===== config.mk =====
export PLATFORM = asap7
export DESIGN_NAME = bus_fabric
export DESIGN_NICKNAME = d
export VERILOG_FILES = /design/src/rtl/tiny16_pkg.sv /design/src/rtl/rr_arbiter.sv /design/src/rtl/bus_fabric.sv
export SDC_FILE = /design/constraint.sdc
export NUM_CORES = 1
export LEC_CHECK = 0
export ABC_AREA = 0
export BUFFER_PORTS_ARGS = -buffer_cell BUFx4_ASAP7_75t_R
export CORE_MARGIN = 0.5
export CORE_UTILIZATION = 35
export CORNER = TC
export DETAILED_ROUTE_END_ITERATION = 8
export SETUP_SLACK_MARGIN = 2.0
export SLEW_MARGIN = 20
export SYNTH_ARGS = -nofsm -noshare
export SYNTH_HDL_FRONTEND = slang
export SYNTH_SLANG_ARGS = --single-unit
export TNS_END_PERCENT = 1

===== constraint.sdc =====
# times in ps, capacitances in fF
create_clock -name clk -period 505 [get_ports clk]
set_input_delay 101 -clock clk [delete_from_list [all_inputs] [get_ports clk]]
set_output_delay 101 -clock clk [all_outputs]
set_load 5 [all_outputs]

===== src/rtl/tiny16_pkg.sv =====
// tiny16_pkg: constants shared by the tiny16 bus fabric and its users.
//   WIDTH_DEFAULT : default bus data width
//   SRC_*         : source index assignment on the fabric
package tiny16_pkg;

  localparam int unsigned WIDTH_DEFAULT = 16;

  localparam int unsigned SRC_MEM  = 0;
  localparam int unsigned SRC_REG  = 1;
  localparam int unsigned SRC_ALU  = 2;
  localparam int unsigned SRC_CTRL = 3;

endpackage


===== src/rtl/rr_arbiter.sv =====
// rr_arbiter: combinational round-robin arbiter with an external keep override.
//   req    : per-source request
//   last   : most recent owner; search starts at last+1 with wrap-around
//   keep   : current owner (== last) keeps the bus this cycle
//   winner : selected source index
//   any    : a source was selected
module rr_arbiter #(
  parameter int unsigned NUM_SRC = 4,
  parameter int unsigned OW      = 2
) (
  input  logic [NUM_SRC-1:0] req,
  input  logic [OW-1:0]      last,
  input  logic               keep,
  output logic [OW-1:0]      winner,
  output logic               any
);

  int unsigned idx;
  logic [OW-1:0] sel;

  // First requester strictly after last, visiting last itself at the end
  always_comb begin
    winner = last;
    any    = 1'b0;
    idx    = 0;
    sel    = '0;
    if (keep) begin
      any = 1'b1;
    end else begin
      for (int unsigned k = 1; k <= NUM_SRC; k++) begin
        idx = (32'(last) + k) % NUM_SRC;
        sel = OW'(idx);
        if (!any && req[sel]) begin
          any    = 1'b1;
          winner = sel;
        end
      end
    end
  end

endmodule


===== src/rtl/bus_fabric.sv =====
// bus_fabric: registered, round-robin arbitrated bus multiplexer with bounded lock.
//   clk, rst   : clock, asynchronous active-low reset
//   req, lock  : per-source request / keep-ownership request
//   src_data   : source i at [i*WIDTH +: WIDTH]
//   gnt, owner : registered one-hot grant and owner index
//   bus        : registered bus value (holds while idle)
//   bus_valid  : bus carries data granted this cycle
//   xfer_cnt, stall_cnt : saturating monitor counters, only with BUS_MONITOR_EN
module bus_fabric
  import tiny16_pkg::*;
#(
  parameter int unsigned WIDTH     = WIDTH_DEFAULT,
  parameter int unsigned NUM_SRC   = 4,
  parameter int unsigned MAX_LOCK  = 8,
  parameter int unsigned CNT_WIDTH = 16
) (
  input  logic                       clk,
  input  logic                       rst,
  input  logic [NUM_SRC-1:0]         req,
  input  logic [NUM_SRC-1:0]         lock,
  input  logic [NUM_SRC*WIDTH-1:0]   src_data,
  output logic [NUM_SRC-1:0]         gnt,
  output logic [$clog2(NUM_SRC)-1:0] owner,
  output logic [WIDTH-1:0]           bus,
  output logic                       bus_valid
`ifdef BUS_MONITOR_EN
  ,
  output logic [CNT_WIDTH-1:0]       xfer_cnt,
  output logic [CNT_WIDTH-1:0]       stall_cnt
`endif
);

  localparam int unsigned OW = $clog2(NUM_SRC);
  localparam int unsigned LW = $clog2(MAX_LOCK + 1);

  if (WIDTH < 8 || NUM_SRC < 2 || NUM_SRC > 8 || MAX_LOCK < 1 || CNT_WIDTH < 1) begin : g_bad_param
    $error("bus_fabric: parameter out of range");
  end

  logic [OW-1:0]      last;
  logic [LW-1:0]      lock_cnt;
  logic               keep_c;
  logic [OW-1:0]      winner_c;
  logic               any_c;
  logic [NUM_SRC-1:0] gnt_c;
  logic [WIDTH-1:0]   src_arr [NUM_SRC];

  for (genvar i = 0; i < NUM_SRC; i++) begin : g_src
    assign src_arr[i] = src_data[i*WIDTH +: WIDTH];
  end

  // Keep only while a grant is live, so a stale owner after idle/reset cannot lock
  assign keep_c = bus_valid && req[owner] && lock[owner] && (lock_cnt < LW'(MAX_LOCK));

  rr_arbiter #(.NUM_SRC(NUM_SRC), .OW(OW)) u_arb (
    .req    (req),
    .last   (last),
    .keep   (keep_c),
    .winner (winner_c),
    .any    (any_c)
  );

  assign gnt_c = any_c ? (NUM_SRC'(1) << winner_c) : '0;

  // Grant, data and lock-count registers
  always_ff @(posedge clk or negedge rst) begin
    if (!rst) begin
      gnt       <= '0;
      owner     <= '0;
      bus       <= '0;
      bus_valid <= 1'b0;
      last      <= OW'(NUM_SRC - 1);
      lock_cnt  <= '0;
    end else if (any_c) begin
      gnt       <= gnt_c;
      owner     <= winner_c;
      bus       <= src_arr[winner_c];
      bus_valid <= 1'b1;
      last      <= winner_c;
      lock_cnt  <= keep_c ? lock_cnt + LW'(1) : LW'(1);
    end else begin
      gnt       <= '0;
      bus_valid <= 1'b0;
      lock_cnt  <= '0;
    end
  end

`ifdef BUS_MONITOR_EN
  // Saturating transfer / stall counters
  always_ff @(posedge clk or negedge rst) begin
    if (!rst) begin
      xfer_cnt  <= '0;
      stall_cnt <= '0;
    end else begin
      if (any_c && xfer_cnt != '1)
        xfer_cnt <= xfer_cnt + CNT_WIDTH'(1);
      if (|(req & ~gnt_c) && stall_cnt != '1)
        stall_cnt <= stall_cnt + CNT_WIDTH'(1);
    end
  end
`endif

endmodule

==> results of run 1 <==
[cell usage after synthesis]
| cell type | instances |
|---|---|
| OR5x1 | 1 |
| BUFx2 | 6 |
| AO22x2 | 1 |
| INVx1 | 28 |
| NAND2x2 | 1 |
| BUFx6f | 4 |
| AND3x1 | 40 |
| XOR2x2 | 1 |
| AO31x2 | 1 |
| AND2x2 | 6 |
| OR2x2 | 1 |
| AO21x1 | 34 |
| OAI21x1 | 2 |
| OA222x2 | 9 |
| AOI22x1 | 2 |
| TIEHIx1 | 1 |
| OR4x1 | 3 |
| AOI21x1 | 1 |
| AO221x1 | 8 |
| INVx2 | 3 |
| BUFx3 | 4 |
| DFFASRHQNx1 | 29 |
| NAND2x1 | 3 |
| OA21x2 | 2 |
| NOR2x1 | 9 |
| AND4x1 | 1 |
| AO32x1 | 2 |
| OR3x1 | 3 |
| OA211x2 | 1 |
[worst max-delay path by stage]
stage	depth (start not counted)	end	from
final	7	bus[6]$_DFFE_PN0P_	owner[0]$_DFFE_PN0P_
after global routing	7	bus[15]$_DFFE_PN0P_	owner[0]$_DFFE_PN0P_
after CTS	7	bus[0]$_DFFE_PN0P_	owner[0]$_DFFE_PN0P_
after detailed placement	8	bus[0]$_DFFE_PN0P_	req[2]
after global placement	8	bus[7]$_DFFE_PN0P_	req[2]
after floorplan	9	bus[0]$_DFFE_PN0P_	req[2]
[state kept, by name (all words and copies together) (netlist names)]
register   flops
bus_valid      1
bus           16
owner          2
last           2
gnt            4
lock_cnt       4
[power breakdown]
group / internal [mW] / switching [mW]
Clock: 0.0186 / 0.0220
Sequential: 0.114 / 0.0208
Combinational: 0.193 / 0.196
[cells by family (layout without fill, tap and decap cells)]
group                     Yosys count  count (layout)
xor gates and xnor gates            1               1
and+or+nand+nor                    68              68
buffers and inverters              45             137
DFF                                29              29
AOI/OAI and AO/OA                  63              63
other                               1              29
[layer usage]
metal / global-route usage / part of all wire / vias up
M1: - / - / 953
M2: 0.197 / 0.39 / 1317
M3: 0.161 / 0.45 / 173
M4: 0.0325 / 0.084 / 63
M5: 0.0455 / 0.072 / 0
M6: 0 / 0 / 0
M7: 0 / 0 / -
[cell type report]
type | instances | area [sq um]
inverters | 31 | 1.40
well taps | 64 | 1.87
multi-input cells | 132 | 13.5
clock buffers | 7 | 0.612
repair buffers | 99 | 10.1
tie cells | 29 | 1.27
fillers | 428 | 35.8
flip-flops and latches | 29 | 11.0
==> results.md, run 1 <==
- Largest family of logic cells by synthesized area: compound AO/OA/AOI/OAI gates
- PwrDens: 14200 mW/mm^2
- CTS Sinks: 29
- Die Y: 9.84 um
- Relative slew slack: 0.602
- Max VDD drop: 0.00278 V
- Period Utilization, post-route: 0.745
- Min Tclk post-route: 376 ps
- Xor and xnor area share after synthesis: 0.00586
- Syn Area/Cell: 0.132 sq um
- Yosys cell types: 29
- Largest cells by area after synthesis: DFFASRHQNx1 40%, AND3x1 13%, AO21x1 11%
- Design Power: 0.565 mW
- Wire length on M3: 304 um
- Slowest CP cell: DFFASRHQNx1
- Number of DRC markers in iteration 0: 60
- Worst Hold Class: primary input to async pin
- P_leak: 28.8 nW
- Max Cap Viol: 0
- Placed cell areas: 39.1 sq um
- Flop-to-flop setup slack: 129 ps
- Setup crit end kind: flip-flop
- Top Ports: 97
- Detailed Route WL: 670 um
- Via count: 2506
- Post-synthesis cell count: 207
- Hold buffers post-CTS: 0
- Fraction of the mapped netlist area in simple logic gates: 0.223
- Synth warnings: 1
- Critical Path Start Type: flip-flop
- Antenna Violating Nets Remaining: 0
- Core area: 75.6 sq um
- FF+latch count, synth: 29
- Placer congestion estimate: 0.533
- Clock-pin transition on the worst setup and hold timing paths: 27 ps
- I/O Buffers: 96
- Yosys top cell area share: 0.402
- Drt wl/cell: 1.71 um
- Post-synthesis cell area: 27.4 sq um
- Final Max Slew Viols: 0
- Root Buffer: BUFx2
- Final instance area: 39.7 sq um
- Post-CTS Resized: 0
- Cell taking the most area after synthesis: DFFASRHQNx1
- Final setup violation count: 0
- H-tree depth: 2
- Vias/cell: 6.41
- # diodes: 0
- Gr ovfl total: 0
- Placed Cells: 384
- Most frequent cells in the layout: 96 x BUFx4, 40 x AND3x1, 34 x AO21x1, 29 x DFFASRHQNx1, 29 x TIEHIx1
- Largest net degree at the start of global routing: 36
- Worst hold slack: 57.3 ps
- Worst-path cell chain: AND2x2 > AO32x1 > AO22x2 > OR5x1 > NAND2x2 > AO21x1 > OA222x2
- Worst Tran Pin Value: 127 ps
- Final core area utilization: 0.526
- Post-CTS Setup Bufs: 0
- Overall routing resource usage: 0.0882
- Die area: 96.8 sq um
- Final non-filler cell total: 391
- CP required: 536 ps
- Layout Skew: 3.49 ps
- CP arrival: 408 ps
- Origin of the critical flop-to-flop path: owner[0]$_DFFE_PN0P_
- Fin. Hold Viols: 0
- Initial Util: 0.362
- Width of the die: 9.84 um
- # rows: 32
- TritonCTS buffer count: 5
- FF-to-FF path depth: 7
- Post-route setup TNS: 0 ps
- CTS Buffer Depth: 2
- Sequential fraction of the synthesis area: 0.402
- M2 WL: 260 um
- RSZ-0062 raised after global routing: no
- Share of layout cells above drive strength 1: 0.404
- Crit-path leading delay family: simple AND/OR/NAND/NOR gates
- Compound-cell area share of the yosys netlist: 0.267
- Pre-CTS WS: 76.8 ps
- CP max stage delay: 72 ps
- Worst skew pair latency: 48 ps
- First-pass GRT wire length: 1100 um
- Status: finished, final reports clean
- R2R Path End: bus[6]$_DFFE_PN0P_
- Final HPWL DP: 501 um
- CP max FO: 35
- Fmax: 2.66 GHz
- Vias in the first global route: 2432
- Adder-Cell Fraction of Synth Area: 0
- CP Class: flip-flop to flip-flop
- First-pass iteration count of the detailed router: 3
- Commonest non-fill, non-tap cell in the layout: BUFx4
- CP bufs+invs: 0
- Nets@finish: 401
- PnR worst setup slack: 129 ps
- Area growth syn-to-layout: 45.3%
- # DRC: 0
- CTS tree: done
- Routed wl M4: 56 um
Power figures use the tool's default switching activity.
==> run 2, diff against run 1 <==
- PLACE_DENSITY: default -> 0.65
- clock period: 505 -> 340 ps (I/O delays scaled with it)
==> run 2 against run 1 <==
  * The run now ends with setup timing unresolved
  * Combinational power grew 75%
  * Register-to-register slack worse by 140 ps
  * Count of clock-buffer cells in the layout grew 1
  * Global-route usage rose by 0.20 points
  * Critical endpoint is now bus[2]$_DFFE_PN0P_
  * Hold slack lost 35 ps
  * Largest cell class unchanged
  * Clock skew increased by 0.81 ps
  * Power is 70% higher
  * First-iteration DRC count shrank 17%
  * Largest power group unchanged
  * Final area increased by 8.1%
  * Non-clock buffer count increased by 25
  * Via count increased by 5.9%
  * Highest routed layer unchanged
==> results.md, run 2 (synthesis gave the netlist of run 1 again) <==
- Final core area utilization: 0.568 (was 0.526)
- Worst Hold Class: primary input to async pin (unchanged)
- Vias/cell: 6.37 (was 6.41)
- CP bufs+invs: 2 (was 0)
- Area growth syn-to-layout: 57.1% (was 45.3%)
- RSZ-0062 raised after global routing: yes (was no)
- Final non-filler cell total: 417 (was 391)
- First-pass GRT wire length: 1120 um (was 1100 um)
- Top Registers: bus: 16 flops, gnt: 4 flops, lock_cnt: 4 flops (unchanged)
- Fmax: 2.88 GHz (was 2.66 GHz)
- Relative slew slack: 0.759 (was 0.602)
- CP Class: flip-flop to flip-flop (unchanged)
- Max reg flops: 16 (unchanged)
- Initial Util: 0.362 (unchanged)
- FF-to-FF path depth: 9 (was 7)
- H-tree depth: 2 (unchanged)
- Root Buffer: BUFx2 (unchanged)
- TritonCTS buffer count: 5 (unchanged)
- Width of the die: 9.84 um (unchanged)
- Failing checks: setup timing
- Detailed Route WL: 723 um (was 670 um)
- Nets@finish: 426 (was 401)
- Final setup violation count: 16 (was 0)
- Critical Path Start Type: flip-flop (unchanged)
- Post-route setup TNS: -68.3 ps (was 0 ps)
- Period Utilization, post-route: 1.02 (was 0.745)
- Drt wl/cell: 1.73 um (was 1.71 um)
- Min Tclk post-route: 347 ps (was 376 ps)
- Status: complete, but fails checks (was finished, final reports clean)
- Overall routing resource usage: 0.0901 (was 0.0882)
- CP arrival: 392 ps (was 408 ps)
- Final Max Slew Viols: 0 (unchanged)
- Stages on the worst setup path: 9 (was 7)
- Die area: 96.8 sq um (unchanged)
- Setup crit end kind: flip-flop (unchanged)
- First-pass iteration count of the detailed router: 4 (was 3)
- Max VDD drop: 0.00547 V (was 0.00278 V)
- Fin. Hold Viols: 0 (unchanged)
- Slowest CP cell: DFFASRHQNx1 (unchanged)
- Clock-pin transition on the worst setup and hold timing paths: 29 ps (was 27 ps)
- CP max stage delay: 74 ps (was 72 ps)
- Placed Cells: 403 (was 384)
- # diodes: 0 (unchanged)
- CP required: 384 ps (was 536 ps)
- Worst-path cell chain: AND2x2 > AO32x1 > AO22x2 > OR5x1 > BUFx3 > BUFx12f > AND3x1 > AO21x1 > AO221x1 (was AND2x2 > AO32x1 > AO22x2 > OR5x1 > NAND2x2 > AO21x1 > OA222x2)
- Most frequent cells in the layout: 96 x BUFx4, 40 x AND3x1, 34 x AO21x1, 29 x DFFASRHQNx1, 29 x TIEHIx1 (unchanged)
- Commonest non-fill, non-tap cell in the layout: BUFx4 (unchanged)
- Layout Skew: 4.30 ps (was 3.49 ps)
- PnR worst setup slack: -7.26 ps (was 129 ps)
- Worst skew pair latency: 51 ps (was 48 ps)
- # rows: 32 (unchanged)
- Via count: 2655 (was 2506)
- Number of DRC markers in iteration 0: 50 (was 60)
- Most flop-heavy register: bus (unchanged)
- CTS Sinks: 29 (unchanged)
- Placer congestion estimate: 0.556 (was 0.533)
- Die Y: 9.84 um (unchanged)
- Crit-path leading delay family: compound AO/OA/AOI/OAI gates (was simple AND/OR/NAND/NOR gates)
- CTS Buffer Depth: 2 (unchanged)
- PwrDens: 22400 mW/mm^2 (was 14200 mW/mm^2)
- I/O Buffers: 96 (unchanged)
- Antenna Violating Nets Remaining: 0 (unchanged)
- Core area: 75.6 sq um (unchanged)
- Hold buffers post-CTS: 0 (unchanged)
- CP max FO: 5 (was 35)
- P_leak: 33.8 nW (was 28.8 nW)
- Pre-CTS WS: -17.5 ps (was 76.8 ps)
- Gr ovfl total: 0 (unchanged)
- Max Cap Viol: 0 (unchanged)
- Share of layout cells above drive strength 1: 0.448 (was 0.404)
- Worst hold slack: 21.9 ps (was 57.3 ps)
- Worst Tran Pin Value: 77.2 ps (was 127 ps)
- Top Ports: 97 (unchanged)
- Largest net degree at the start of global routing: 34 (was 36)
- CTS tree: done (unchanged)
- Vias in the first global route: 2638 (was 2432)
- # DRC: 0 (unchanged)
- Final HPWL DP: 548 um (was 501 um)
[run 2: cell count changes in the layout (fill, tap and decap cells not counted), sizes merged]
cell and delta:
BUF +26
[run 2: cell type report]
type	instances	area, sq um
fill	451	32.6
multi-input combinational	132	13.5
timing repair buffer	124	13.0
sequential	29	11.0
tap	64	1.87
inverter	31	1.40
tie	29	1.27
clock buffer	8	0.919
[run 2: per-stage QoR]
| stage | total power [mW] | area, sq um |
|---|---|---|
| 3_5_place_dp | 0.843 | 41.1 |
| 4_1_cts | 0.926 | 42.1 |
| 2_1_floorplan | 0.693 | 28.6 |
| 5_1_grt | 0.997 | 43.0 |
| 6_report | 0.962 | 43.0 |
| 3_3_place_gp | 0.838 | 41.1 |
[run 2: worst reg2reg max path, stage by stage (launching register included)]
cell and delay (ps):
DFFASRHQNx1 74, AND2x2 28, AO32x1 33, AO22x2 29, OR5x1 52, BUFx3 33, BUFx12f 20, AND3x1 17
AO21x1 22, AO221x1 33
[run 2: where the power goes]
part	total [mW]	leakage [nW]	switching, mW	internal (mW)
clock network	0.0819	1.13	0.0352	0.0467
registers	0.198	5.05	0.0284	0.170
logic	0.682	27.6	0.320	0.363
[run 2: repair_timing]
action,in CTS,in global routing
setup buffers,0,2
pin swaps,7,21
cloned,0,4
endpoints found under the setup margin,16,16
gates resized for setup,1,8
[run 2: path summary, 6_finish.rpt]
kind,start,slack [ps],to
worst max-delay path,owner[0]$_DFFE_PN0P_,-7,bus[2]$_DFFE_PN0P_
worst min-delay path,rst,22,bus[2]$_DFFE_PN0P_
worst max register to register,owner[0]$_DFFE_PN0P_,-7,bus[2]$_DFFE_PN0P_
worst min register to register,lock_cnt[2]$_DFF_PN0_,71,lock_cnt[2]$_DFF_PN0_
max in group asynchronous,rst,269,last[0]$_DFFE_PN1P_
min in group clk,src_data[10],63,bus[10]$_DFFE_PN0P_
[run 2: layer usage]
metal  up-vias  global-route usage  routed length (um)
M5           0              0.0555                  62
M7           -                   0                   0
M3         189               0.176                 350
M1        1004                   -                   -
M2        1392               0.188                 252
M6           0                   0                   0
M4          70              0.0246                  57
==> run 3, diff against run 2 <==
- CAP_MARGIN: default -> 5
- clock period: 340 -> 287 ps (I/O delays scaled with it)
==> run 3 against run 2 <==
  * The flow still finishes with violations (setup timing)
  * Register-to-register slack lost 50 ps
  * Fmax rose by 0.91%
  * Non-clock buffer count increased by 8
  * Combinational power up 18%
  * Routed wire length decreased by 2.9%
  * Count of clock-buffer cells in the layout down 1
  * Largest cell class unchanged
  * Worst setup slack got worse by 50 ps
  * Global-route usage rose by 0.25 points
==> results.md, run 3 (synthesis gave the netlist of run 1 again) <==
- Status: complete, but fails checks (unchanged)
- Failing checks: setup timing (unchanged)
- Final instance area: 43.2 sq um (was 43.0 sq um)
- P_sw: 0.450 mW (was 0.383 mW)
- Top Registers: bus: 16 flops, gnt: 4 flops, lock_cnt: 4 flops (unchanged)
- Filler cells: 440 (was 451)
- Setup crit end kind: flip-flop (unchanged)
- CP max stage delay: 72 ps (was 74 ps)
- Fin. Hold Viols: 0 (unchanged)
- Max Cap Viol: 0 (unchanged)
- Top Ports: 97 (unchanged)
- TritonCTS buffer count: 5 (unchanged)
- Largest net degree at the start of global routing: 34 (unchanged)
- Final setup violation count: 22 (was 16)
- Worst Hold Class: primary input to async pin (unchanged)
- Period Utilization, post-route: 1.20 (was 1.02)
- Via count: 2656 (was 2655)
- Placed cell areas: 42.4 sq um (was 41.1 sq um)
- Hold buffers post-CTS: 0 (unchanged)
- First-pass iteration count of the detailed router: 4 (unchanged)
- CP max FO: 33 (was 5)
- Comb pwr share: 0.722 (was 0.709)
- CTS tree: done (unchanged)
- Number of DRC markers in iteration 0: 61 (was 50)
- Most flop-heavy register: bus (unchanged)
- Detailed Route WL: 702 um (was 723 um)
- Nets@finish: 434 (was 426)
- Die area: 96.8 sq um (unchanged)
- Core area: 75.6 sq um (unchanged)
- Die Y: 9.84 um (unchanged)
- Most frequent cells in the layout: 96 x BUFx4, 40 x AND3x1, 34 x AO21x1, 30 x BUFx3 (was 96 x BUFx4, 40 x AND3x1, 34 x AO21x1, 29 x DFFASRHQNx1, 29 x TIEHIx1)
- # rows: 32 (unchanged)
- PwrDens: 25700 mW/mm^2 (was 22400 mW/mm^2)
- Root Buffer: BUFx2 (unchanged)
- FF/Latch Area: 11.0 sq um (unchanged)
- CP arrival: 389 ps (was 392 ps)
- CTS Sinks: 29 (unchanged)
- Relative slew slack: 0.749 (was 0.759)
- M2 WL: 246 um (was 252 um)
- Min Tclk post-route: 344 ps (was 347 ps)
- Area growth syn-to-layout: 57.8% (was 57.1%)
- Pre-CTS WS: -57.9 ps (was -17.5 ps)
- PnR worst setup slack: -57.1 ps (was -7.26 ps)
- Routed wl M4: 52 um (was 57 um)
- Share of layout cells above drive strength 1: 0.463 (was 0.448)
- CP Class: flip-flop to flip-flop (unchanged)
- Width of the die: 9.84 um (unchanged)
- CP required: 332 ps (was 384 ps)
- Max VDD drop: 0.00669 V (was 0.00547 V)
- I/O Buffers: 96 (unchanged)
- Commonest non-fill, non-tap cell in the layout: BUFx4 (unchanged)
- Origin of the critical flop-to-flop path: owner[0]$_DFFE_PN0P_ (unchanged)
- Gr ovfl total: 0 (unchanged)
- P_leak: 33.7 nW (was 33.8 nW)
- Fmax: 2.91 GHz (was 2.88 GHz)
- H-tree depth: 2 (unchanged)
- Placer congestion estimate: 0.560 (was 0.556)
- Multi-input gate area: 13.6 sq um (was 13.5 sq um)
- Initial Util: 0.362 (unchanged)
- Final HPWL DP: 550 um (was 548 um)
- Crit-path leading delay family: compound AO/OA/AOI/OAI gates (unchanged)
- RSZ-0062 raised after global routing: yes (unchanged)
- Wire length on M3: 337 um (was 350 um)
- Layout Skew: 4.28 ps (was 4.30 ps)
- CTS Buffer Depth: 2 (unchanged)
- Vias/cell: 6.25 (was 6.37)
- Antenna Violating Nets Remaining: 0 (unchanged)
- Final Max Slew Viols: 0 (unchanged)
- Critical Path Start Type: flip-flop (unchanged)
- Worst skew pair latency: 51 ps (about the same)
- Worst Tran Pin Value: 80.2 ps (was 77.2 ps)
- Seq pwr share: 0.210 (was 0.206)
- Worst-path cell chain: AND2x2 > AO32x1 > AO22x2 > OR5x1 > BUFx10 > AND3x1 > AO21x1 > AO221x1 (was AND2x2 > AO32x1 > AO22x2 > OR5x1 > BUFx3 > BUFx12f > AND3x1 > AO21x1 > AO221x1)
- CP bufs+invs: 1 (was 2)
- Overall routing resource usage: 0.0926 (was 0.0901)
- Clock power share: 0.069 (was 0.085)
- First-pass GRT wire length: 1150 um (was 1120 um)
- Setup crit start: owner[0]$_DFFE_PN0P_ (unchanged)
- Worst hold slack: 9.78 ps (was 21.9 ps)
- Switching share of power: 0.405 (was 0.398)
- Drt wl/cell: 1.65 um (was 1.73 um)
- Slowest CP cell: DFFASRHQNx1 (unchanged)
- # DRC: 0 (unchanged)
- # diodes: 0 (unchanged)
- Internal power: 0.662 mW (was 0.579 mW)
- Clock-pin transition on the worst setup and hold timing paths: 29 ps (about the same)
- Max reg flops: 16 (unchanged)
- Vias in the first global route: 2714 (was 2638)
-- run 3: layout make-up --
class / count / share of cell area
timing repair buffer: 132 / 0.309
inverter: 31 / 0.0324
multi-input combinational: 132 / 0.315
sequential: 29 / 0.255
tap: 64 / 0.0432
clock buffer: 7 / 0.0142
clock inverter: 1 / 0.00169
tie: 29 / 0.0294
-- run 3: power groups by stage --
stage | Clock (mW) | Sequential (mW) | Combinational, mW
floorplan | 0 | 0.233 | 0.588
global placement | 0 | 0.236 | 0.794
detailed placement | 0 | 0.237 | 0.799
CTS | 0.0769 | 0.233 | 0.805
global route | 0.0802 | 0.236 | 0.837
finish | 0.0764 | 0.233 | 0.802
-- run 3: worst reg2reg max path, stage by stage (launching register included) --
cell	delay, ps
DFFASRHQNx1	72
AND2x2	29
AO32x1	33
AO22x2	29
OR5x1	52
BUFx10	38
AND3x1	30
AO21x1	22
AO221x1	33
-- run 3: final timing paths --
check / slack [ps] / end / cells after the start
max in group asynchronous: 228 / last[0]$_DFFE_PN1P_ / 1
setup reg to reg: -57 / bus[2]$_DFFE_PN0P_ / 8
hold reg to reg: 71 / lock_cnt[2]$_DFF_PN0_ / 2
min in group clk: 51 / bus[10]$_DFFE_PN0P_ / 3
hold / removal: 10 / bus[4]$_DFFE_PN0P_ / 1
setup / recovery: -57 / bus[2]$_DFFE_PN0P_ / 8
-- run 3: timing repair --
item                       CTS  global route
setup buffers                0             0
pin swaps                   13            13
resized for setup            2             0
setup endpoints to repair   22            24
-- run 3: per-stage QoR --
stage,cells,power (mW),utilization,setup TNS [ps]
6_report,425,1.11,0.571,-949
4_1_cts,425,1.12,0.571,-972
3_3_place_gp,417,1.03,0.561,-1008
3_5_place_dp,417,1.04,0.561,-1052
5_1_grt,425,1.15,0.571,-1145
2_1_floorplan,235,0.821,-,-926
-- run 3: per-layer routing --
| metal | up-vias | GRT usage | share of wire |
|---|---|---|---|
| M4 | 72 | 0.0250 | 0.074 |
| M2 | 1386 | 0.193 | 0.35 |
| M6 | 0 | 0 | 0 |
| M5 | 2 | 0.0581 | 0.093 |
| M1 | 1020 | - | - |
| M7 | - | 0 | 0 |
| M3 | 176 | 0.180 | 0.48 |
